File: src/rtl/dmem_arbiter_if.sv
// Requester-side bus of the data memory arbiter; one instance per master.
// The master modport is the requester's view, the slave modport is the arbiter's view.
interface dmem_arbiter_if;
   logic        req;
   logic        lock;
   logic [31:0] addr;
   logic        wr_en;
   logic [63:0] wdata;
   logic [7:0]  wmask;
   logic        gnt;
   logic        rvalid;
   logic [63:0] rdata;

   modport master (
      output req, lock, addr, wr_en, wdata, wmask,
      input  gnt, rvalid, rdata
   );

   modport slave (
      input  req, lock, addr, wr_en, wdata, wmask,
      output gnt, rvalid, rdata
   );
endinterface

File: src/rtl/dmem_arbiter.sv
// Round-robin arbiter sharing one 64-bit synchronous data RAM port between the
// processor load/store port (m0) and the loader/debug port (m1), with bounded lock bursts.
module dmem_arbiter #(
   parameter int MAX_BURST = 8,
   parameter int CNT_WID   = 4
) (
   input  logic                 clk,
   input  logic                 nrst,
   dmem_arbiter_if.slave        m0,
   dmem_arbiter_if.slave        m1,
   output logic [31:0]          mem_addr,
   output logic                 mem_wr_en,
   output logic [63:0]          mem_wdata,
   output logic [7:0]           mem_wmask,
   input  logic [63:0]          mem_rdata
);

   localparam logic [CNT_WID-1:0] BURST_MAX = CNT_WID'(MAX_BURST);

   typedef enum logic [1:0] {IDLE, OWN0, OWN1} state_t;

   state_t               state;
   state_t               own_sel;
   logic [CNT_WID-1:0]   beat_cnt;
   logic                 last_gnt;
   logic [1:0]           rd_pend_p1;
   logic                 idle_g0;
   logic                 idle_g1;
   logic                 gnt0;
   logic                 gnt1;
   logic                 gnt_any;
   logic                 gnt_lock;
   logic                 rvalid0;
   logic                 rvalid1;
   logic                 unused_addr_lsb;

   function automatic logic [CNT_WID-1:0] sat_inc(input logic [CNT_WID-1:0] c);
      if (c >= BURST_MAX)
         return BURST_MAX;
      return c + 1'b1;
   endfunction

   // Free arbitration: a lone requester wins, a tie goes to whoever was not served last.
   assign idle_g0 = m0.req & (~m1.req | last_gnt);
   assign idle_g1 = m1.req & (~m0.req | ~last_gnt);

   always_comb begin
      gnt0 = 1'b0;
      gnt1 = 1'b0;
      case (state)
         OWN0: begin
            if (m0.req) begin
               if (beat_cnt == BURST_MAX && m1.req)
                  gnt1 = 1'b1;
               else
                  gnt0 = 1'b1;
            end else begin
               gnt0 = idle_g0;
               gnt1 = idle_g1;
            end
         end
         OWN1: begin
            if (m1.req) begin
               if (beat_cnt == BURST_MAX && m0.req)
                  gnt0 = 1'b1;
               else
                  gnt1 = 1'b1;
            end else begin
               gnt0 = idle_g0;
               gnt1 = idle_g1;
            end
         end
         default: begin
            gnt0 = idle_g0;
            gnt1 = idle_g1;
         end
      endcase
      if (!nrst) begin
         gnt0 = 1'b0;
         gnt1 = 1'b0;
      end
   end

   assign gnt_any  = gnt0 | gnt1;
   assign gnt_lock = (gnt0 & m0.lock) | (gnt1 & m1.lock);
   assign own_sel  = gnt1 ? OWN1 : OWN0;

   always_comb begin
      mem_addr  = '0;
      mem_wr_en = 1'b0;
      mem_wdata = '0;
      mem_wmask = '0;
      if (gnt0) begin
         mem_addr  = {m0.addr[31:3], 3'b000};
         mem_wr_en = m0.wr_en;
         mem_wdata = m0.wdata;
         mem_wmask = m0.wmask;
      end else if (gnt1) begin
         mem_addr  = {m1.addr[31:3], 3'b000};
         mem_wr_en = m1.wr_en;
         mem_wdata = m1.wdata;
         mem_wmask = m1.wmask;
      end
   end

   // Stage p0 -> p1: control state and read-return tracking.
   always_ff @(posedge clk) begin
      if (!nrst) begin
         state      <= IDLE;
         beat_cnt   <= '0;
         last_gnt   <= 1'b1;
         rd_pend_p1 <= 2'b00;
      end else begin
         rd_pend_p1 <= {gnt1 & ~m1.wr_en, gnt0 & ~m0.wr_en};
         if (gnt_any)
            last_gnt <= gnt1;
         if (gnt_lock) begin
            state    <= own_sel;
            beat_cnt <= (state == own_sel) ? sat_inc(beat_cnt) : CNT_WID'(1);
         end else begin
            state    <= IDLE;
            beat_cnt <= '0;
         end
      end
   end

   // Stage p1: RAM data returns to whichever master issued the read.
   assign rvalid0   = rd_pend_p1[0] & nrst;
   assign rvalid1   = rd_pend_p1[1] & nrst;
   assign m0.gnt    = gnt0;
   assign m1.gnt    = gnt1;
   assign m0.rvalid = rvalid0;
   assign m1.rvalid = rvalid1;
   assign m0.rdata  = rvalid0 ? mem_rdata : '0;
   assign m1.rdata  = rvalid1 ? mem_rdata : '0;

   assign unused_addr_lsb = ^{m0.addr[2:0], m1.addr[2:0]};

endmodule

File: src/flat_wrapper.sv
// flat-port wrapper written by rule: the top's interface ports become plain ports
module dmem_arbiter_flat 
#(
   parameter int MAX_BURST = 8,
   parameter int CNT_WID   = 4
)
  (clk, nrst, mem_addr, mem_wr_en, mem_wdata, mem_wmask, mem_rdata, m0_req, m0_lock, m0_addr, m0_wr_en, m0_wdata, m0_wmask, m0_gnt, m0_rvalid, m0_rdata, m1_req, m1_lock, m1_addr, m1_wr_en, m1_wdata, m1_wmask, m1_gnt, m1_rvalid, m1_rdata);
  dmem_arbiter_if m0_i ();
  dmem_arbiter_if m1_i ();
  input  logic clk;
  input  logic nrst;
  output logic [31:0] mem_addr;
  output logic mem_wr_en;
  output logic [63:0] mem_wdata;
  output logic [7:0] mem_wmask;
  input  logic [63:0] mem_rdata;
  input wire logic [$bits(m0_i.req)-1:0] m0_req;
  input wire logic [$bits(m0_i.lock)-1:0] m0_lock;
  input wire logic [$bits(m0_i.addr)-1:0] m0_addr;
  input wire logic [$bits(m0_i.wr_en)-1:0] m0_wr_en;
  input wire logic [$bits(m0_i.wdata)-1:0] m0_wdata;
  input wire logic [$bits(m0_i.wmask)-1:0] m0_wmask;
  output wire logic [$bits(m0_i.gnt)-1:0] m0_gnt;
  output wire logic [$bits(m0_i.rvalid)-1:0] m0_rvalid;
  output wire logic [$bits(m0_i.rdata)-1:0] m0_rdata;
  input wire logic [$bits(m1_i.req)-1:0] m1_req;
  input wire logic [$bits(m1_i.lock)-1:0] m1_lock;
  input wire logic [$bits(m1_i.addr)-1:0] m1_addr;
  input wire logic [$bits(m1_i.wr_en)-1:0] m1_wr_en;
  input wire logic [$bits(m1_i.wdata)-1:0] m1_wdata;
  input wire logic [$bits(m1_i.wmask)-1:0] m1_wmask;
  output wire logic [$bits(m1_i.gnt)-1:0] m1_gnt;
  output wire logic [$bits(m1_i.rvalid)-1:0] m1_rvalid;
  output wire logic [$bits(m1_i.rdata)-1:0] m1_rdata;
  assign m0_i.req = m0_req;
  assign m0_i.lock = m0_lock;
  assign m0_i.addr = m0_addr;
  assign m0_i.wr_en = m0_wr_en;
  assign m0_i.wdata = m0_wdata;
  assign m0_i.wmask = m0_wmask;
  assign m0_gnt = m0_i.gnt;
  assign m0_rvalid = m0_i.rvalid;
  assign m0_rdata = m0_i.rdata;
  assign m1_i.req = m1_req;
  assign m1_i.lock = m1_lock;
  assign m1_i.addr = m1_addr;
  assign m1_i.wr_en = m1_wr_en;
  assign m1_i.wdata = m1_wdata;
  assign m1_i.wmask = m1_wmask;
  assign m1_gnt = m1_i.gnt;
  assign m1_rvalid = m1_i.rvalid;
  assign m1_rdata = m1_i.rdata;
  dmem_arbiter #(.MAX_BURST(MAX_BURST), .CNT_WID(CNT_WID)) u_core (.clk(clk), .nrst(nrst), .m0(m0_i), .m1(m1_i), .mem_addr(mem_addr), .mem_wr_en(mem_wr_en), .mem_wdata(mem_wdata), .mem_wmask(mem_wmask), .mem_rdata(mem_rdata));
endmodule
File: config.mk
export PLATFORM = ihp-sg13g2
export DESIGN_NAME = dmem_arbiter_flat
export DESIGN_NICKNAME = d
export VERILOG_FILES = /design/src/rtl/dmem_arbiter_if.sv /design/src/rtl/dmem_arbiter.sv /design/src/flat_wrapper.sv
export SDC_FILE = /design/constraint.sdc
export NUM_CORES = 1
export LEC_CHECK = 0
export BUFFER_PORTS_ARGS = -buffer_cell sg13g2_buf_2
export CAP_MARGIN = 5
export CORE_AREA = 18 18 158 161
export CTS_CLUSTER_DIAMETER = 30
export CTS_CLUSTER_SIZE = 4
export DETAILED_ROUTE_END_ITERATION = 16
export DIE_AREA = 0 0 176 179
export GPL_ROUTABILITY_DRIVEN = 1
export HOLD_SLACK_MARGIN = 0.06
export PLACE_DENSITY_LB_ADDON = 0.2
export SLEW_MARGIN = 25
export SYNTH_ARGS = -nofsm -noshare
export SYNTH_HDL_FRONTEND = slang
export SYNTH_SLANG_ARGS = --single-unit
File: constraint.sdc
create_clock -name clk -period 2.45 [get_ports clk]
set_input_delay 0.49 -clock clk [delete_from_list [all_inputs] [get_ports clk]]
set_output_delay 0.49 -clock clk [all_outputs]
set_load 0.01 [all_outputs]
File: ihp-sg13g2_excerpts/config.mk
# From ihp-sg13g2/config.mk (excerpt)
# The design's config.mk overrides what is set with ?=.
export DONT_USE_CELLS += \
sg13g2_lgcp_1 \
sg13g2_sighold \
sg13g2_slgcp_1 \
sg13g2_dfrbp_2
export IO_PLACER_V ?= Metal2
export IO_PLACER_H ?= Metal3
export CORE_MARGIN ?= 17.5
export PLACE_DENSITY ?= 0.65
export MIN_ROUTING_LAYER    ?= Metal2
export MAX_ROUTING_LAYER    ?= Metal5
File: ihp-sg13g2_excerpts/tech.lef
# From ihp-sg13g2/lef/sg13g2_tech.lef (excerpt)
LAYER Metal1
  TYPE ROUTING ;
  DIRECTION HORIZONTAL ;
  PITCH 0.42 ;
  WIDTH 0.16 ;
END Metal1
LAYER Metal2
  TYPE ROUTING ;
  DIRECTION VERTICAL ;
  PITCH 0.48 ;
  WIDTH 0.20 ;
END Metal2
LAYER Metal3
  TYPE ROUTING ;
  DIRECTION HORIZONTAL ;
  PITCH 0.42 ;
  WIDTH 0.20 ;
END Metal3
LAYER Metal4
  TYPE ROUTING ;
  DIRECTION VERTICAL ;
  PITCH 0.48 ;
  WIDTH 0.20 ;
END Metal4
LAYER Metal5
  TYPE ROUTING ;
  DIRECTION HORIZONTAL ;
  PITCH 0.42 ;
  WIDTH 0.20 ;
END Metal5
# From ihp-sg13g2/lef/sg13g2_stdcell.lef (excerpt)
SITE CoreSite
  CLASS CORE ;
  SIZE 0.48 BY 3.78 ;
END CoreSite
File: ihp-sg13g2_excerpts/setRC.tcl
# From ihp-sg13g2/setRC.tcl (excerpt)
# kohm/um and pF/um, for estimates until the routed wires are extracted.
set_layer_rc -layer Metal2 -resistance 2.53519E-03 -capacitance 1.69121E-04
set_layer_rc -layer Metal3 -resistance 1.54329E-03 -capacitance 1.82832E-04
set_layer_rc -layer Metal4 -resistance 6.31424E-04 -capacitance 1.66454E-04
set_layer_rc -layer Metal5 -resistance 6.84051E-04 -capacitance 8.57431E-05
set_wire_rc -signal -resistance 2.07259E-03 -capacitance 1.73072E-04
set_wire_rc -clock -resistance 2.48603E-03 -capacitance 1.44812E-04
File: ihp-sg13g2_excerpts/cells.lib
/* Excerpt of the cell library that the flow read, with its values unchanged. Cells: for some kinds
   of gate, the type with the most instances after synthesis of run 1. Some cells of the worst setup
   path after layout of run 1 are included. Delay tables are given for some arcs of that path, cut
   to the rows and columns near its slews and loads. Where several tables fit an arc's edges, the
   slowest sets its delay; tables that set no delay on this path are left out. Further tables are
   examples, with their first few index points only. Everything else is left out. */
/* ihp-sg13g2/lib/sg13g2_stdcell_typ_1p20V_25C.lib */
library (sg13g2_stdcell_typ_1p20V_25C) {
  delay_model : table_lookup;
  capacitive_load_unit (1,pf);
  leakage_power_unit : "1pW";
  time_unit : "1ns";
  voltage_unit : "1V";
  input_threshold_pct_fall : 50;
  input_threshold_pct_rise : 50;
  nom_temperature : 25;
  nom_voltage : 1.2;
  output_threshold_pct_fall : 50;
  output_threshold_pct_rise : 50;
  slew_lower_threshold_pct_fall : 20;
  slew_lower_threshold_pct_rise : 20;
  slew_upper_threshold_pct_fall : 80;
  slew_upper_threshold_pct_rise : 80;
  operating_conditions (sg13g2_stdcell_typ_1p20V_25C) {
    process : 1;
    temperature : 25;
    voltage : 1.2;
  }
  power_lut_template (POWER_7x7ds1) {
    variable_1 : input_transition_time;
    variable_2 : total_output_net_capacitance;
  }
  lu_table_template (TIMING_DELAY_7x7ds1) {
    variable_1 : input_net_transition;
    variable_2 : total_output_net_capacitance;
  }
  cell (sg13g2_a22oi_1) {
    area : 10.8486;
    pin (Y) {
      direction : "output";
      function : "!((A1*A2)+(B1*B2))";
      timing () {
        related_pin : "A1";
        timing_sense : negative_unate;
        timing_type : combinational;
        when : "(A2 * B1)";
        cell_rise (TIMING_DELAY_7x7ds1) {
          index_1 ("0.0186, 0.0966, 0.174");
          index_2 ("0.001, 0.0234, 0.039");
          values ( \
            "0.0540753, 0.18555, 0.275741", \
            "0.082028, 0.218856, 0.30942", \
            "0.0986505, 0.246579, 0.337953" \
          );
        }
      }
    }
    pin (A1) {
      direction : "input";
      capacitance : 0.00310361;
      rise_capacitance : 0.00308057;
      fall_capacitance : 0.00312665;
    }
    pin (A2) {
      direction : "input";
      capacitance : 0.00309569;
      rise_capacitance : 0.00314706;
      fall_capacitance : 0.00304433;
    }
    pin (B1) {
      direction : "input";
      capacitance : 0.00303787;
      rise_capacitance : 0.00317505;
      fall_capacitance : 0.0029007;
    }
    pin (B2) {
      direction : "input";
      capacitance : 0.00301539;
      rise_capacitance : 0.00307879;
      fall_capacitance : 0.002952;
    }
  }
  cell (sg13g2_and2_1) {
    area : 9.072;
    cell_leakage_power : 137.61;
    pin (X) {
      direction : "output";
      function : "(A*B)";
      internal_power () {
        related_pin : "B";
        rise_power (POWER_7x7ds1) {
          index_1 ("0.0186, 0.0966, 0.174");
          index_2 ("0.001, 0.0234, 0.039");
          values ( \
            "0.00794628, 0.00835555, 0.00835794", \
            "0.00769558, 0.00806195, 0.00815991", \
            "0.00764991, 0.00795531, 0.00799066" \
          );
        }
      }
    }
    pin (A) {
      direction : "input";
      capacitance : 0.00254256;
      rise_capacitance : 0.00254437;
      fall_capacitance : 0.00254074;
    }
    pin (B) {
      direction : "input";
      capacitance : 0.00253612;
      rise_capacitance : 0.0025895;
      fall_capacitance : 0.00248274;
    }
  }
  cell (sg13g2_and4_1) {
    area : 14.5152;
    pin (X) {
      direction : "output";
      function : "(A*B*C*D)";
      timing () {
        related_pin : "D";
        timing_sense : positive_unate;
        timing_type : combinational;
        cell_rise (TIMING_DELAY_7x7ds1) {
          index_1 ("0.0186, 0.0966, 0.174");
          index_2 ("0.0648, 0.108, 0.18");
          values ( \
            "0.340424, 0.460277, 0.659686", \
            "0.368772, 0.488779, 0.688332", \
            "0.390374, 0.51056, 0.710065" \
          );
        }
      }
    }
    pin (A) {
      direction : "input";
      capacitance : 0.00236977;
      rise_capacitance : 0.0023564;
      fall_capacitance : 0.00238314;
    }
    pin (B) {
      direction : "input";
      capacitance : 0.00249579;
      rise_capacitance : 0.00253026;
      fall_capacitance : 0.00246131;
    }
    pin (C) {
      direction : "input";
      capacitance : 0.00249119;
      rise_capacitance : 0.00253497;
      fall_capacitance : 0.00244741;
    }
    pin (D) {
      direction : "input";
      capacitance : 0.00249915;
      rise_capacitance : 0.00255237;
      fall_capacitance : 0.00244592;
    }
  }
  cell (sg13g2_buf_2) {
    area : 9.072;
    pin (X) {
      direction : "output";
      function : "A";
      timing () {
        related_pin : "A";
        timing_sense : positive_unate;
        timing_type : combinational;
        cell_rise (TIMING_DELAY_7x7ds1) {
          index_1 ("0.0186, 0.0966, 0.174");
          index_2 ("0.001, 0.0468, 0.078");
          values ( \
            "0.0560683, 0.126202, 0.169967", \
            "0.0935084, 0.164723, 0.20844", \
            "0.117733, 0.190429, 0.234213" \
          );
        }
      }
    }
    pin (A) {
      direction : "input";
      capacitance : 0.00261926;
      rise_capacitance : 0.002663;
      fall_capacitance : 0.00257552;
    }
  }
  cell (sg13g2_buf_8) {
    area : 23.5872;
    pin (X) {
      direction : "output";
      function : "A";
      timing () {
        related_pin : "A";
        timing_sense : positive_unate;
        timing_type : combinational;
        cell_rise (TIMING_DELAY_7x7ds1) {
          index_1 ("0.174, 0.3294, 0.6408");
          index_2 ("0.001, 0.1872, 0.312");
          values ( \
            "0.118276, 0.194256, 0.23788", \
            "0.153844, 0.234287, 0.277558", \
            "0.202884, 0.292883, 0.335451" \
          );
        }
      }
    }
    pin (A) {
      direction : "input";
      capacitance : 0.00856578;
      rise_capacitance : 0.00870885;
      fall_capacitance : 0.00842272;
    }
  }
  cell (sg13g2_inv_1) {
    area : 5.4432;
    cell_leakage_power : 63.0032;
    pin (Y) {
      direction : "output";
      function : "!(A)";
    }
    pin (A) {
      direction : "input";
      capacitance : 0.00286745;
      rise_capacitance : 0.0029192;
      fall_capacitance : 0.00281571;
    }
  }
  cell (sg13g2_nand2_1) {
    area : 7.2576;
    cell_leakage_power : 81.2456;
    pin (Y) {
      direction : "output";
      function : "!(A*B)";
      timing () {
        related_pin : "B";
        timing_sense : negative_unate;
        timing_type : combinational;
        cell_fall (TIMING_DELAY_7x7ds1) {
          index_1 ("0.0966, 0.174");
          index_2 ("0.001, 0.0234, 0.039");
          values ( \
            "0.0596944, 0.16506, 0.229528", \
            "0.0739712, 0.196359, 0.264002" \
          );
        }
      }
    }
    pin (A) {
      direction : "input";
      capacitance : 0.00288593;
      rise_capacitance : 0.00292764;
      fall_capacitance : 0.00284422;
    }
    pin (B) {
      direction : "input";
      capacitance : 0.00297812;
      rise_capacitance : 0.00309603;
      fall_capacitance : 0.0028602;
    }
  }
  cell (sg13g2_nor2b_1) {
    area : 9.072;
    pin (Y) {
      direction : "output";
      function : "!(A+!B_N)";
      timing () {
        related_pin : "B_N";
        timing_sense : positive_unate;
        timing_type : combinational;
        cell_fall (TIMING_DELAY_7x7ds1) {
          index_1 ("0.0186, 0.0966");
          index_2 ("0.001, 0.0234, 0.039");
          values ( \
            "0.0589287, 0.112919, 0.147915", \
            "0.0923238, 0.147495, 0.182569" \
          );
        }
      }
    }
    pin (A) {
      direction : "input";
      capacitance : 0.00292348;
      rise_capacitance : 0.00299738;
      fall_capacitance : 0.00284958;
    }
    pin (B_N) {
      direction : "input";
      capacitance : 0.00226593;
      rise_capacitance : 0.00229613;
      fall_capacitance : 0.00223574;
    }
  }
  cell (sg13g2_o21ai_1) {
    area : 9.072;
    cell_leakage_power : 126.64;
    pin (Y) {
      direction : "output";
      function : "!((A1+A2)*B1)";
      timing () {
        related_pin : "B1";
        timing_sense : negative_unate;
        timing_type : combinational;
        when : "(!A1 * A2)";
        cell_rise (TIMING_DELAY_7x7ds1) {
          index_1 ("0.0186, 0.0966, 0.174");
          index_2 ("0.001, 0.0234, 0.039");
          values ( \
            "0.0262113, 0.103863, 0.156151", \
            "0.049992, 0.147256, 0.200681", \
            "0.0625123, 0.18345, 0.241251" \
          );
        }
      }
      internal_power () {
        related_pin : "B1";
        rise_power (POWER_7x7ds1) {
          index_1 ("0.0186, 0.0966");
          index_2 ("0.001, 0.0234, 0.039");
          values ( \
            "0.00172614, 0.00224959, 0.00224182", \
            "0.00156982, 0.00200902, 0.00204874" \
          );
        }
      }
    }
    pin (A1) {
      direction : "input";
      capacitance : 0.00337155;
      rise_capacitance : 0.00346418;
      fall_capacitance : 0.00327892;
    }
    pin (A2) {
      direction : "input";
      capacitance : 0.0033406;
      rise_capacitance : 0.00352754;
      fall_capacitance : 0.00315366;
    }
    pin (B1) {
      direction : "input";
      capacitance : 0.00320963;
      rise_capacitance : 0.00329962;
      fall_capacitance : 0.00311964;
    }
  }
}
## Word level (Yosys, flattened, before mapping)

Index checks and enable logic that the tools add are counted.

- Word-level logic and storage cells: 61
- Register bits after elaboration: 9
- Output and inout bits: 237
- Input bits: 280

- Muxes and demuxes: 29
- Add/sub/neg operators: 1
- Bitwise logic cells: 17
- Equality and inequality tests: 4
- Order comparisons: 1
- Reduce and logical (&&, ||, !) cells: 4

Operators by type and width:

| kind | number |
|---|---|
| $mux W64 | 4 |
| $mux W32 | 2 |
| $mux W1 | 16 |
| $mux W8 | 2 |
| $and A1 B1 Y1 | 8 |
| $mux W4 | 2 |
| $not A1 Y1 | 5 |
| $add A4 B1 Y4 const B | 1 |
| $eq A4 B4 Y1 const B | 1 |
| $ge A4 B4 Y1 const B | 1 |
| $or A1 B1 Y1 | 4 |
| $pmux W1 S2 | 2 |
| $reduce_and A3 Y1 | 1 |
| $eq A2 B1 Y1 const B | 1 |
| $eq A2 B2 Y1 | 1 |
| $eq A2 B2 Y1 const B | 1 |
| $logic_and A1 B1 Y1 | 2 |
| $mux W2 | 1 |
| $reduce_and A2 Y1 | 1 |

## Logic depth before layout (Yosys ltp)

Gate-level depths: netlist of run 1.

- Word-level depth: 12
- Gate-level depth with buffers: 9
- Gate-level depth less buffers: 6

## Worst setup path after synthesis of run 1

OpenSTA, ideal clock, no wires.

- Path type: input port to output port
- Start point: input port m1_req
- End point: output port mem_wdata[23]
- Arrival time: 1.316 ns
- Setup slack: 0.644 ns
- Stages on the path: 9
- Required time: 1.960 ns
- Buffers on the path: 4
- Cells stage by stage: buf_1 > nor2b_1 > a22oi_1 > and4_1 > buf_2 > buf_8 > buf_4 > nand2_1 > o21ai_1

- Cells in the longest elaborated chain, start to end: 7
- Elaborated cells between the ends (all ways): 17
- Classes of those cells: mux (12); bitwise (4); reduce/logical (1)

RTL lines:

| item | RTL line | RTL |
|---|---|---|
| start, declared | flat_wrapper.sv:26 | `input wire logic [$bits(m1_i.req)-1:0] m1_req;` |
| $logic_and A1 B1 Y1 / $not A1 Y1 (equally long branches) | dmem_arbiter.sv:53, dmem_arbiter.sv:44 |  |
| $mux W1 / $or A1 B1 Y1 (equally long branches) | dmem_arbiter.sv:53, dmem_arbiter.sv:44 |  |
| $mux W1 / $and A1 B1 Y1 (equally long branches) | dmem_arbiter.sv:52, dmem_arbiter.sv:44 |  |
| $pmux W1 S2, or another cell as far along | dmem_arbiter.sv:50 | `case (state)` |
| $mux W1 / $pmux W1 S2 (equally long branches) | dmem_arbiter.sv:78, dmem_arbiter.sv:50 |  |
| $mux W64 / $mux W1 (equally long branches) | dmem_arbiter.sv:98, dmem_arbiter.sv:78 |  |
| $mux W64 (*) | dmem_arbiter.sv:93 | `if (gnt0) begin` |
| end, declared | flat_wrapper.sv:14 | `output logic [63:0] mem_wdata;` |

Mark *: on every way between the ends. The rest lies on a longest branch, timed or not.

## Worst setup path after layout of run 1

- Start point: input port m1_req
- End point: output port mem_addr[19]

- Cells in the longest elaborated chain, start to end: 7
- Elaborated cells between the ends (all ways): 17
- Classes of those cells: mux (12); bitwise (4); reduce/logical (1)

RTL lines:

| item | RTL line | RTL |
|---|---|---|
| $logic_and A1 B1 Y1 / $not A1 Y1 (equally long branches) | dmem_arbiter.sv:53, dmem_arbiter.sv:44 |  |
| $mux W1 / $or A1 B1 Y1 (equally long branches) | dmem_arbiter.sv:53, dmem_arbiter.sv:44 |  |
| $mux W1 / $and A1 B1 Y1 (equally long branches) | dmem_arbiter.sv:52, dmem_arbiter.sv:44 |  |
| $pmux W1 S2, or another cell as far along | dmem_arbiter.sv:50 |  |
| $mux W1 / $pmux W1 S2 (equally long branches) | dmem_arbiter.sv:78, dmem_arbiter.sv:50 |  |
| $mux W32 / $mux W1 (equally long branches) | dmem_arbiter.sv:98, dmem_arbiter.sv:78 |  |
| $mux W32 (*) | dmem_arbiter.sv:93 |  |
| end, declared | flat_wrapper.sv:12 | `output logic [31:0] mem_addr;` |

Marked as above.

## Cells and area after synthesis of run 1, for the excerpt's cell types

Cells by type:

| cell type | number | area of all instances (um^2) |
|---|---|---|
| and2_1 | 136 | 1,233.8 |
| o21ai_1 | 105 | 952.6 |
| nand2_1 | 103 | 747.5 |
| inv_1 | 103 | 560.6 |
| buf_2 | 19 | 172.4 |
| nor2b_1 | 7 | 63.5 |
| a22oi_1 | 3 | 32.5 |
| buf_8 | 2 | 47.2 |
| and4_1 | 2 | 29.0 |
| other types (19) | 67 | 990.7 |
| all cells | 547 | 4,829.8 |

## Worst setup path after layout of run 1, arc by arc

With extracted wires. A load is pins plus wire; the timer also models wire resistance, so a delay can differ from the table's value at that load.

- Path type: input port to output port
- Input arrival: 0.4900 ns

Arc by arc:

| cell type | timing arc | edge in and out | input wire delay (ns) | input slew (ns) | fanout | output load (pF) | cell delay (ns) |
|---|---|---|---|---|---|---|---|
| buf_2 | A -> X | fall -> fall | 0.0001 | 0.0002 | 7 | 0.0256 | 0.0851 |
| nor2b_1 | B_N -> Y | fall -> fall | 0.0002 | 0.0505 | 2 | 0.0082 | 0.0900 |
| a22oi_1 | A1 -> Y | fall -> rise | 0.0000 | 0.0534 | 1 | 0.0036 | 0.0823 |
| and4_1 | D -> X | rise -> rise | 0.0000 | 0.0712 | 8 | 0.0657 | 0.3607 |
| buf_8 | A -> X | rise -> rise | 0.0013 | 0.2764 | 8 | 0.0320 | 0.1547 |
| buf_1 | A -> X | rise -> rise | 0.0005 | 0.0401 | 7 | 0.0286 | 0.1389 |
| nand2_1 | B -> Y | rise -> fall | 0.0004 | 0.1223 | 1 | 0.0051 | 0.0846 |
| o21ai_1 | B1 -> Y | fall -> rise | 0.0000 | 0.0506 | 1 | 0.0050 | 0.0514 |
| buf_2 | A -> X | rise -> rise | 0.0001 | 0.0929 | 1 | 0.0158 | 0.1146 |

- Arrival time: 1.6555 ns
- Required time: 1.9600 ns
- Setup slack: 0.3045 ns

==> results.md, run 1 <==
- Die area: around 32,000 um2
- Die Y: 179 um
- Area share of the largest cell type after synthesis: 25.5%
- Chip Width: 176 um
- Avg Cell Area, Syn: 8.83 um2
- Slew headroom: between 80% and 90%
- Compound-gate portion of the synthesized area: between 20 and 25%
- Post-cts resize count: 0
- Count leader, synth: and2_1
- DR DRC count: 0
- Final cell count without fillers: 1,083
- Final HPWL DP: 27,500 um
- Tcrit/Tclk final: between 80% and 90%
- Post-route ant nets: 0
- Ys Warns: 1
- Synth Register Bits: 9
- Ys flop type: dfrbpq_1
- Arr. time, crit path: 1660 ps
- CP peak stage delay: 360 ps
- Mapped cell area: 4830 um2
- Slowest-stage cell, CP: and4_1
- CTS buffer count: 3
- Metal2 usage: 25.6%
- Metal3 Track Usage GR: between 20 and 25%
- Area Growth Syn to Fin: 100%
- Remaining global-route overflow: 0
- Critical path fanouts, max: 8
- Core ar.: ~20,000 um2
- HP Class: reg2reg
- Largest net degree at the start of global routing: 9
- Crit path top cell by count: buf_2
- Outcome: complete, no violations
- Area contributors post-synth: and2_1 (26%), o21ai_1 (20%), nand2_1 (15%)
- Synth area leader: and2_1
- Largest family of logic cells by synthesized area: simple AND/OR/NAND/NOR gates
- Post-layout power: roughly 0.82 mW
- IO buf count: 507
- Vias per cell: 4.71
- Sequential area share after synthesis: 9.13%
- XOR/XNOR share of the synthesized area: 0.601%
- Wirelength, routed: 29,900 um
- Crit path kind: in2out
- Net count, final: 1,364
- Peak supply drop: 1160 uV
- Max-fanout violation count: 0
- Worst path cell trace: buf_2 -> nor2b_1 -> a22oi_1 -> and4_1 -> buf_8 -> buf_1 -> nand2_1 -> o21ai_1 -> buf_2
- Setup_tns: 0 ps
- Post-route minimum period: 2150 ps
- Top Usage Layer GRT: Metal2
- Skew final: 1.67 ps
- Global Route Usage Sum: a little under an eighth
- Initial core utilization: 24.7%
- Highest Clock Rate: 0.466 GHz
- Setup Viol. Count Final: 0
- Crit path capture type: primary output
- Number of global-route vias before repair: roughly 5.0k
- Fraction of the mapped netlist area in simple logic gates: 47.1%
- DR vias: 5,104
- Most frequent cells after synthesis: and2_1 (136), o21ai_1 (105), inv_1 (103), nand2_1 (103), buf_1 (22)
- First-pass GRT wire length: 40,200 um
- Postcts setup bufs: 0
- Post-synth cell types: 28
- CTS sink count: 9
- Clock latency on the worst-skew pair: 120 ps
- Pins Over Slew Limit: 0
- Required time worst endpoint: between 1500 and 2000 ps
- Core Rows: 37
- LEAKAGE: 671 nW
- Routed length per instance: between 20 and 30 um
- TritonCTS clock tree: done
- CTS root buffer: buf_8
- Tapcells: 0
- DR pass1 iterations: 5
- Fraction of layout cells with a size suffix above 1: 48.4%
- Initial antenna violation count: 0
- Max_cap viols: 0
- Clock H-tree levels: 1
- Least-Margin Pin Slew: 276 ps
- # hold bufs at CTS: 0
- CP startpoint kind: input pin
- Mux cell area share after synthesis: 0%
- Placed Cells: approximately 1.1k
- Antenna cells: 0
- Cells after Synth: 547
- DRT iter0 DRCs: ~390
- IO Pins: 517
- Pwr Density: 84.7 nW/um2
- GPL Wtd Cong: 0.731
- GR Layer Usage Metal4: less than 1%
- Max clock buf depth: 2
- Worst-path clk slew: 30 ps
- RSZ-0062 raised after global routing: no
- Final hold vios: 0
-- power by group --
group          switching, mW  internal [mW]
sequential           0.00213          0.203
combinational          0.233          0.248
clock                 0.0406         0.0912
total                  0.276          0.542
-- final timing paths --
kind                            startpoint                             to  slack [ps]  depth (start not counted)
max                                 m1_req                   mem_addr[19]         300                          9
min reg2reg  u_core.beat_cnt[3]$_SDFF_PN0_  u_core.beat_cnt[1]$_SDFF_PP0_         320                          1
min          u_core.beat_cnt[3]$_SDFF_PN0_  u_core.beat_cnt[1]$_SDFF_PP0_         320                          1
max reg2reg     u_core.state[1]$_SDFF_PN0_  u_core.beat_cnt[2]$_SDFF_PP0_         850                         10
-- critical path: cells and delay by family --
| family | cells | cell delay (ps) |
|---|---|---|
| buffers and inverters | 4 | 490 |
| and+or+nand+nor | 3 | 530 |
| AOI/OAI and AO/OA | 2 | 130 |
-- stage by stage --
stage / utilization [%] / hold WS (ps) / worst slack [ps] / instance area, um2
6_report: 49.5 / 316 / 305 / 9660
3_3_place_gp: 49.1 / 300 / 304 / 9590
4_1_cts: 49.5 / 309 / 277 / 9660
3_5_place_dp: 49.1 / 300 / 278 / 9590
2_1_floorplan: - / 278 / 644 / 4900
5_1_grt: 49.5 / 333 / 190 / 9660
-- final cells by class --
type	count	area, um2
clock buffers	3	70.8
clock inverters	1	5.44
fillers	1333	9870
inverters	104	572
multi-input cells	384	3350
flip-flops and latches	9	441
tie cells	12	87.1
repair buffers	570	5130
-- logic make-up after synthesis --
kind of cell	Yosys count
simple gates	268
buf+inv	152
other cells	2
compound gates	114
xor+xnor	2
flops	9
-- metal layers --
layer   vias up  wire (um)
Metal4        4        781
Metal3       92      15600
Metal2     2304      13400
Metal5        -         62
Metal1     2704          -
-- layout by cell type, fill, tap and decap left out, drive strengths merged --
cell type    n
buf        573
and2       136
o21ai      105
inv        105
nand2      103
dfrbpq       9
tiehi        9
nor2b        8
a21oi        4
nand3        4
nor2         4
nand4        3
a22oi        3
tielo        3
nand3b       2
a21o         2
and4         2
nand2b       2
xnor2        2
nor4         2
nor3         1
and3         1
-- registers in the layout, summed over array words and instances, names as in the netlist --
name,flops
u_core.beat_cnt,4
u_core.rd_pend_p1,2
u_core.state,2
u_core.last_gnt,1
(Power assumes the default switching activity.)
==> run 2, diff against run 1 <==
Settings changed: BUFFER_PORTS_ARGS -buffer_cell sg13g2_buf_2 to -buffer_cell sg13g2_buf_1, CTS_CLUSTER_DIAMETER 30 to unset.
==> results.md, run 2 (synthesis gave the netlist of run 1 again) <==
- Max clock buf depth: 2 (unchanged)
- Multi-input logic area: 3350 um2 (unchanged)
- Post-route minimum period: 2150 ps (about the same)
- Initial core utilization: 24.7% (unchanged)
- Global Route Usage Sum: 11.3% (was 11.8%)
- Crit path capture type: primary output (unchanged)
- Worst Hold Launch: u_core.beat_cnt[3]$_SDFF_PN0_ (unchanged)
- Core ar.: 19,500 um2 (unchanged)
- Highest Clock Rate: 0.465 GHz (was 0.466 GHz)
- DRT iter0 DRCs: 247 (was 392)
- Max FFs per register: 4 (unchanged)
- Outcome: complete, no violations (unchanged)
- Placed inst area: 8660 um2 (was 9590 um2)
- RR Endpoint: u_core.beat_cnt[1]$_SDFF_PP0_ (was u_core.beat_cnt[2]$_SDFF_PP0_)
- Pwr Density: 84.9 nW/um2 (was 84.7 nW/um2)
- Setup Viol. Count Final: 0 (unchanged)
- Postcts setup bufs: 0 (unchanged)
- RSZ-0062 raised after global routing: no (unchanged)
- TritonCTS clock tree: done (unchanged)
- Clock H-tree levels: 1 (unchanged)
- CTS sink count: 9 (unchanged)
- Antenna cells: 0 (unchanged)
- Core Rows: 37 (unchanged)
- Max-fanout violation count: 0 (unchanged)
- Vias per cell: 4.63 (was 4.71)
- DR vias: 5,012 (was 5,104)
- First-pass GRT wire length: 38,700 um (was 40,200 um)
- DR DRC count: 0 (unchanged)
- Remaining global-route overflow: 0 (unchanged)
- Critical path fanouts, max: 8 (unchanged)
- # hold bufs at CTS: 0 (unchanged)
- Die Y: 179 um (unchanged)
- Sequential cell area: 441 um2 (unchanged)
- Worst setup path start: m1_req (unchanged)
- Pins Over Slew Limit: 0 (unchanged)
- WHS Path Cells: 1 (unchanged)
- Tcrit/Tclk final: 87.8% (was 87.6%)
- Final HPWL DP: 26,400 um (was 27,500 um)
- Top flop regs: u_core.beat_cnt x4, u_core.rd_pend_p1 x2, u_core.state x2 (unchanged)
- Crit path kind: in2out (unchanged)
- Clock latency on the worst-skew pair: 130 ps (was 120 ps)
- R2r startpoint: u_core.state[1]$_SDFF_PN0_ (unchanged)
- Tapcells: 0 (unchanged)
- Post-cts resize count: 0 (unchanged)
- Worst-path clk slew: 30 ps (about the same)
- Peak supply drop: 2140 uV (was 1160 uV)
- Die area: 31,500 um2 (unchanged)
- DR pass1 iterations: 4 (was 5)
- Area Growth Syn to Fin: 80.9% (was 100%)
- Post-route ant nets: 0 (unchanged)
- LEAKAGE: 697 nW (was 671 nW)
- Reg2reg setup slack: 820 ps (was 850 ps)
- Setup_tns: 0 ps (unchanged)
- Worst Reg2Reg Path Length in Cells: 10 (unchanged)
- CTS buffer count: 3 (unchanged)
- Fraction of layout cells with a size suffix above 1: 1.57% (was 48.4%)
- IO Pins: 517 (unchanged)
- Max_cap viols: 0 (unchanged)
- Final hold vios: 0 (unchanged)
- Skew final: 3.50 ps (was 1.67 ps)
- Arr. time, crit path: 1660 ps (about the same)
- Largest Register: u_core.beat_cnt (unchanged)
- Slew headroom: 90.5% (was 89.0%)
- Fillers: 1,352 (was 1,333)
- CP startpoint kind: input pin (unchanged)
- Largest net degree at the start of global routing: 9 (unchanged)
- Least-Margin Pin Slew: 238 ps (was 276 ps)
- Routed length per instance: 26.2 um (was 27.6 um)
- Post-layout util: 44.7% (was 49.5%)
- Net count, final: 1,364 (unchanged)
- Most frequent cells in the layout: buf_1 (559), and2_1 (136), o21ai_1 (105) (was buf_2 (514), and2_1 (136), o21ai_1 (105))
- Required time worst endpoint: 1960 ps (about the same)
- GPL Wtd Cong: 0.728 (was 0.731)
- HP Class: reg2reg (unchanged)
- Wirelength, routed: 28,300 um (was 29,900 um)
- Most common cell after layout, fill and taps aside: buf_1 (was buf_2)
- CTS root buffer: buf_8 (unchanged)
- Hold Path Sink: u_core.beat_cnt[2]$_SDFF_PP0_ (was u_core.beat_cnt[1]$_SDFF_PP0_)
- Cell area after layout: 8740 um2 (was 9660 um2)
- IO buf count: 507 (unchanged)
- Number of global-route vias before repair: 4,892 (was 5,007)
- Initial antenna violation count: 0 (unchanged)
- Chip Width: 176 um (unchanged)
run 2: cell count changes in the layout (fill, tap and decap cells not counted):
cell | previous run | this run
buf_1 | 52 | 559
buf_2 | 514 | 6
buf_4 | 0 | 2
buf_8 | 7 | 6
run 2: worst max-delay path, cell delays in order:
cell and delay [ps]:
buf_1 110, nor2b_1 110, a22oi_1 80, and4_1 330
buf_8 150, buf_1 140, nand2_1 80, o21ai_1 40
buf_1 120
run 2: metrics by stage:
| step | hold WS, ps | std cells | worst slack (ps) | power, mW |
|---|---|---|---|---|
| after floorplan | 278 | 557 | 644 | 0.387 |
| after global placement | 302 | 1079 | 281 | 0.607 |
| after detailed placement | 294 | 1079 | 269 | 0.608 |
| after CTS | 305 | 1083 | 274 | 0.744 |
| after global routing | 340 | 1083 | 175 | 0.796 |
| final | 308 | 1083 | 298 | 0.742 |
run 2: worst max path at each step:
stage | endpoint | slack [ps] | depth (start not counted)
after floorplan | mem_wdata[23] | 640 | 9
after global placement | mem_wdata[46] | 280 | 9
after detailed placement | mem_wdata[50] | 270 | 9
after CTS | mem_wdata[50] | 270 | 9
after global routing | mem_wdata[44] | 180 | 9
final | mem_wdata[46] | 300 | 9
run 2: final cells by class:
cell class | instances | share of cell area [%]
repair buffers | 570 | 48.2
clock inverters | 1 | 0.0623
flip-flops and latches | 9 | 5.05
inverters | 104 | 6.54
multi-input cells | 384 | 38.4
clock buffers | 3 | 0.810
tie cells | 12 | 0.997
run 2: layer usage:
metal,routed length [um],track usage (%)
Metal2,12700,24.5
Metal3,15000,21.1
Metal4,593,0.103
Metal5,17,0.0224
run 2: power by group:
group / switching (mW) / internal [mW] / total, mW
clock network: 0.0418 / 0.0913 / 0.134
logic: 0.228 / 0.175 / 0.403
registers: 0.00218 / 0.203 / 0.205
==> run 3, diff against run 2 <==
Settings changed: CTS_BUF_LIST set to sg13g2_buf_16.
==> results.md, run 3 (synthesis gave the netlist of run 1 again) <==
- Hold Path Sink: u_core.beat_cnt[2]$_SDFF_PP0_ (unchanged)
- RR Endpoint: u_core.beat_cnt[1]$_SDFF_PP0_ (unchanged)
- CTS sink count: 9 (unchanged)
- HP Class: reg2reg (unchanged)
- Initial antenna violation count: 0 (unchanged)
- Most frequent cells in the layout: buf_1 (559), and2_1 (136), o21ai_1 (105) (unchanged)
- Skew final: 1.65 ps (was 3.50 ps)
- Required time worst endpoint: 1960 ps (about the same)
- Die Y: 179 um (unchanged)
- Postcts setup bufs: 0 (unchanged)
- GPL Wtd Cong: 0.728 (unchanged)
- Core Rows: 37 (unchanged)
- IO buf count: 507 (unchanged)
- Wirelength, routed: 28,400 um (was 28,300 um)
- Setup ws final: 296 ps (was 298 ps)
- Clock latency on the worst-skew pair: 120 ps (was 130 ps)
- CTS buffer count: 3 (unchanged)
- DR DRC count: 0 (unchanged)
- Tapcells: 0 (unchanged)
- DR pass1 iterations: 4 (unchanged)
- IO Pins: 517 (unchanged)
- DR vias: 5,017 (was 5,012)
- Highest Clock Rate: 0.464 GHz (was 0.465 GHz)
- Pins Over Slew Limit: 0 (unchanged)
- Clock H-tree levels: 1 (unchanged)
- Outcome: complete, no violations (unchanged)
- Largest Register: u_core.beat_cnt (unchanged)
- Core ar.: 19,500 um2 (unchanged)
- Final hold vios: 0 (unchanged)
- Crit path kind: in2out (unchanged)
- Fraction of layout cells with a size suffix above 1: 1.57% (unchanged)
- CTS root buffer: buf_16 (was buf_8)
- Reg2reg setup slack: 830 ps (was 820 ps)
- Number of global-route vias before repair: 4,896 (was 4,892)
- Antenna cells: 0 (unchanged)
- CP startpoint kind: input pin (unchanged)
- Slew headroom: 90.5% (about the same)
- Global Route Usage Sum: 11.4% (was 11.3%)
- First-pass GRT wire length: 38,800 um (was 38,700 um)
- Most common cell after layout, fill and taps aside: buf_1 (unchanged)
- Max-fanout violation count: 0 (unchanged)
- Least-Margin Pin Slew: 238 ps (about the same)
- LEAKAGE: 695 nW (was 697 nW)
- DRT iter0 DRCs: 251 (was 247)
- Worst-path clk slew: 20 ps (was 30 ps)
- Metal4 WL post-DR: 660 um (was 593 um)
- Routed wl Metal3: 15,000 um (about the same)
- TritonCTS clock tree: done (unchanged)
- # hold bufs at CTS: 0 (unchanged)
- Metal2 WL: 12,700 um (about the same)
- Worst Hold Launch: u_core.beat_cnt[3]$_SDFF_PN0_ (unchanged)
- Dpl ws: 269 ps (unchanged)
- Peak supply drop: 2230 uV (was 2140 uV)
- Tcrit/Tclk final: 87.9% (was 87.8%)
- Max clock buf depth: 2 (unchanged)
- Max FFs per register: 4 (unchanged)
- Vias per cell: 4.63 (about the same)
- Final HPWL DP: 26,400 um (unchanged)
- Setup Viol. Count Final: 0 (unchanged)
- R2r startpoint: u_core.state[1]$_SDFF_PN0_ (unchanged)
- Die area: 31,500 um2 (unchanged)
- Net count, final: 1,364 (unchanged)
- Initial core utilization: 24.7% (unchanged)
- Post-route minimum period: 2150 ps (about the same)
- Worst Reg2Reg Path Length in Cells: 10 (unchanged)
- Max_cap viols: 0 (unchanged)
- Top flop regs: u_core.beat_cnt x4, u_core.rd_pend_p1 x2, u_core.state x2 (unchanged)
- RSZ-0062 raised after global routing: no (unchanged)
- Pwr Density: 95.5 nW/um2 (was 84.9 nW/um2)
- Crit path capture type: primary output (unchanged)
- Largest net degree at the start of global routing: 9 (unchanged)
- Routed length per instance: 26.2 um (about the same)
- Post-layout util: 45.1% (was 44.7%)
- Remaining global-route overflow: 0 (unchanged)
- Post-cts resize count: 0 (unchanged)
- Fillers: 1,349 (was 1,352)
- Critical path fanouts, max: 8 (unchanged)
- Arr. time, crit path: 1660 ps (about the same)
- Post-route ant nets: 0 (unchanged)
- Chip Width: 176 um (unchanged)
- Area Growth Syn to Fin: 82.3% (was 80.9%)
- WHS Path Cells: 1 (unchanged)
- Setup_tns: 0 ps (unchanged)
[run 3: cell types whose count changed in the layout (fill, tap and decap cells not counted)]
cell / delta
buf_8: -3
buf_16: +3
[run 3: stage by stage]
step	instance area (um2)	hold WS (ps)	std cells	power [mW]
after global routing	8800	338	1083	0.899
final	8800	301	1083	0.841
after CTS	8800	303	1083	0.846
after detailed placement	8660	294	1079	0.608
after floorplan	4900	278	557	0.387
after global placement	8660	302	1079	0.607
[run 3: metal layers]
metal	up-vias	share of wire [%]	track usage [%]
Metal1	2705	-	-
Metal2	2227	45	24.9
Metal3	83	53	21.0
Metal4	2	2.3	0.103
Metal5	-	0.063	0.0224
[run 3: how the worst max path moves through the flow]
| stage | from | end | slack (ps) |
|---|---|---|---|
| floorplan | m1_req | mem_wdata[23] | 640 |
| CTS | m1_req | mem_wdata[50] | 270 |
| global route | m0_req | mem_wdata[44] | 180 |
| detailed placement | m1_req | mem_wdata[50] | 270 |
| global placement | m1_req | mem_wdata[46] | 280 |
| finish | m1_req | mem_wdata[46] | 300 |
[run 3: layout make-up]
cell class | count | area [um2] | area share (%)
tie cells | 12 | 87.1 | 0.989
clock inverters | 1 | 5.44 | 0.0618
flip-flops and latches | 9 | 441 | 5.01
multi-input cells | 384 | 3350 | 38.1
clock buffers | 3 | 136 | 1.55
inverters | 104 | 572 | 6.49
repair buffers | 570 | 4210 | 47.8
[run 3: worst max-delay path: stages]
cell     delay (ps)
buf_1           110
nor2b_1         110
a22oi_1          80
and4_1          330
buf_8           150
buf_1           140
nand2_1          80
o21ai_1          40
buf_1           120
[run 3: power by group]
part / switching, mW / internal, mW
Combinational: 0.228 / 0.175
Sequential: 0.00218 / 0.203
Clock: 0.0519 / 0.179
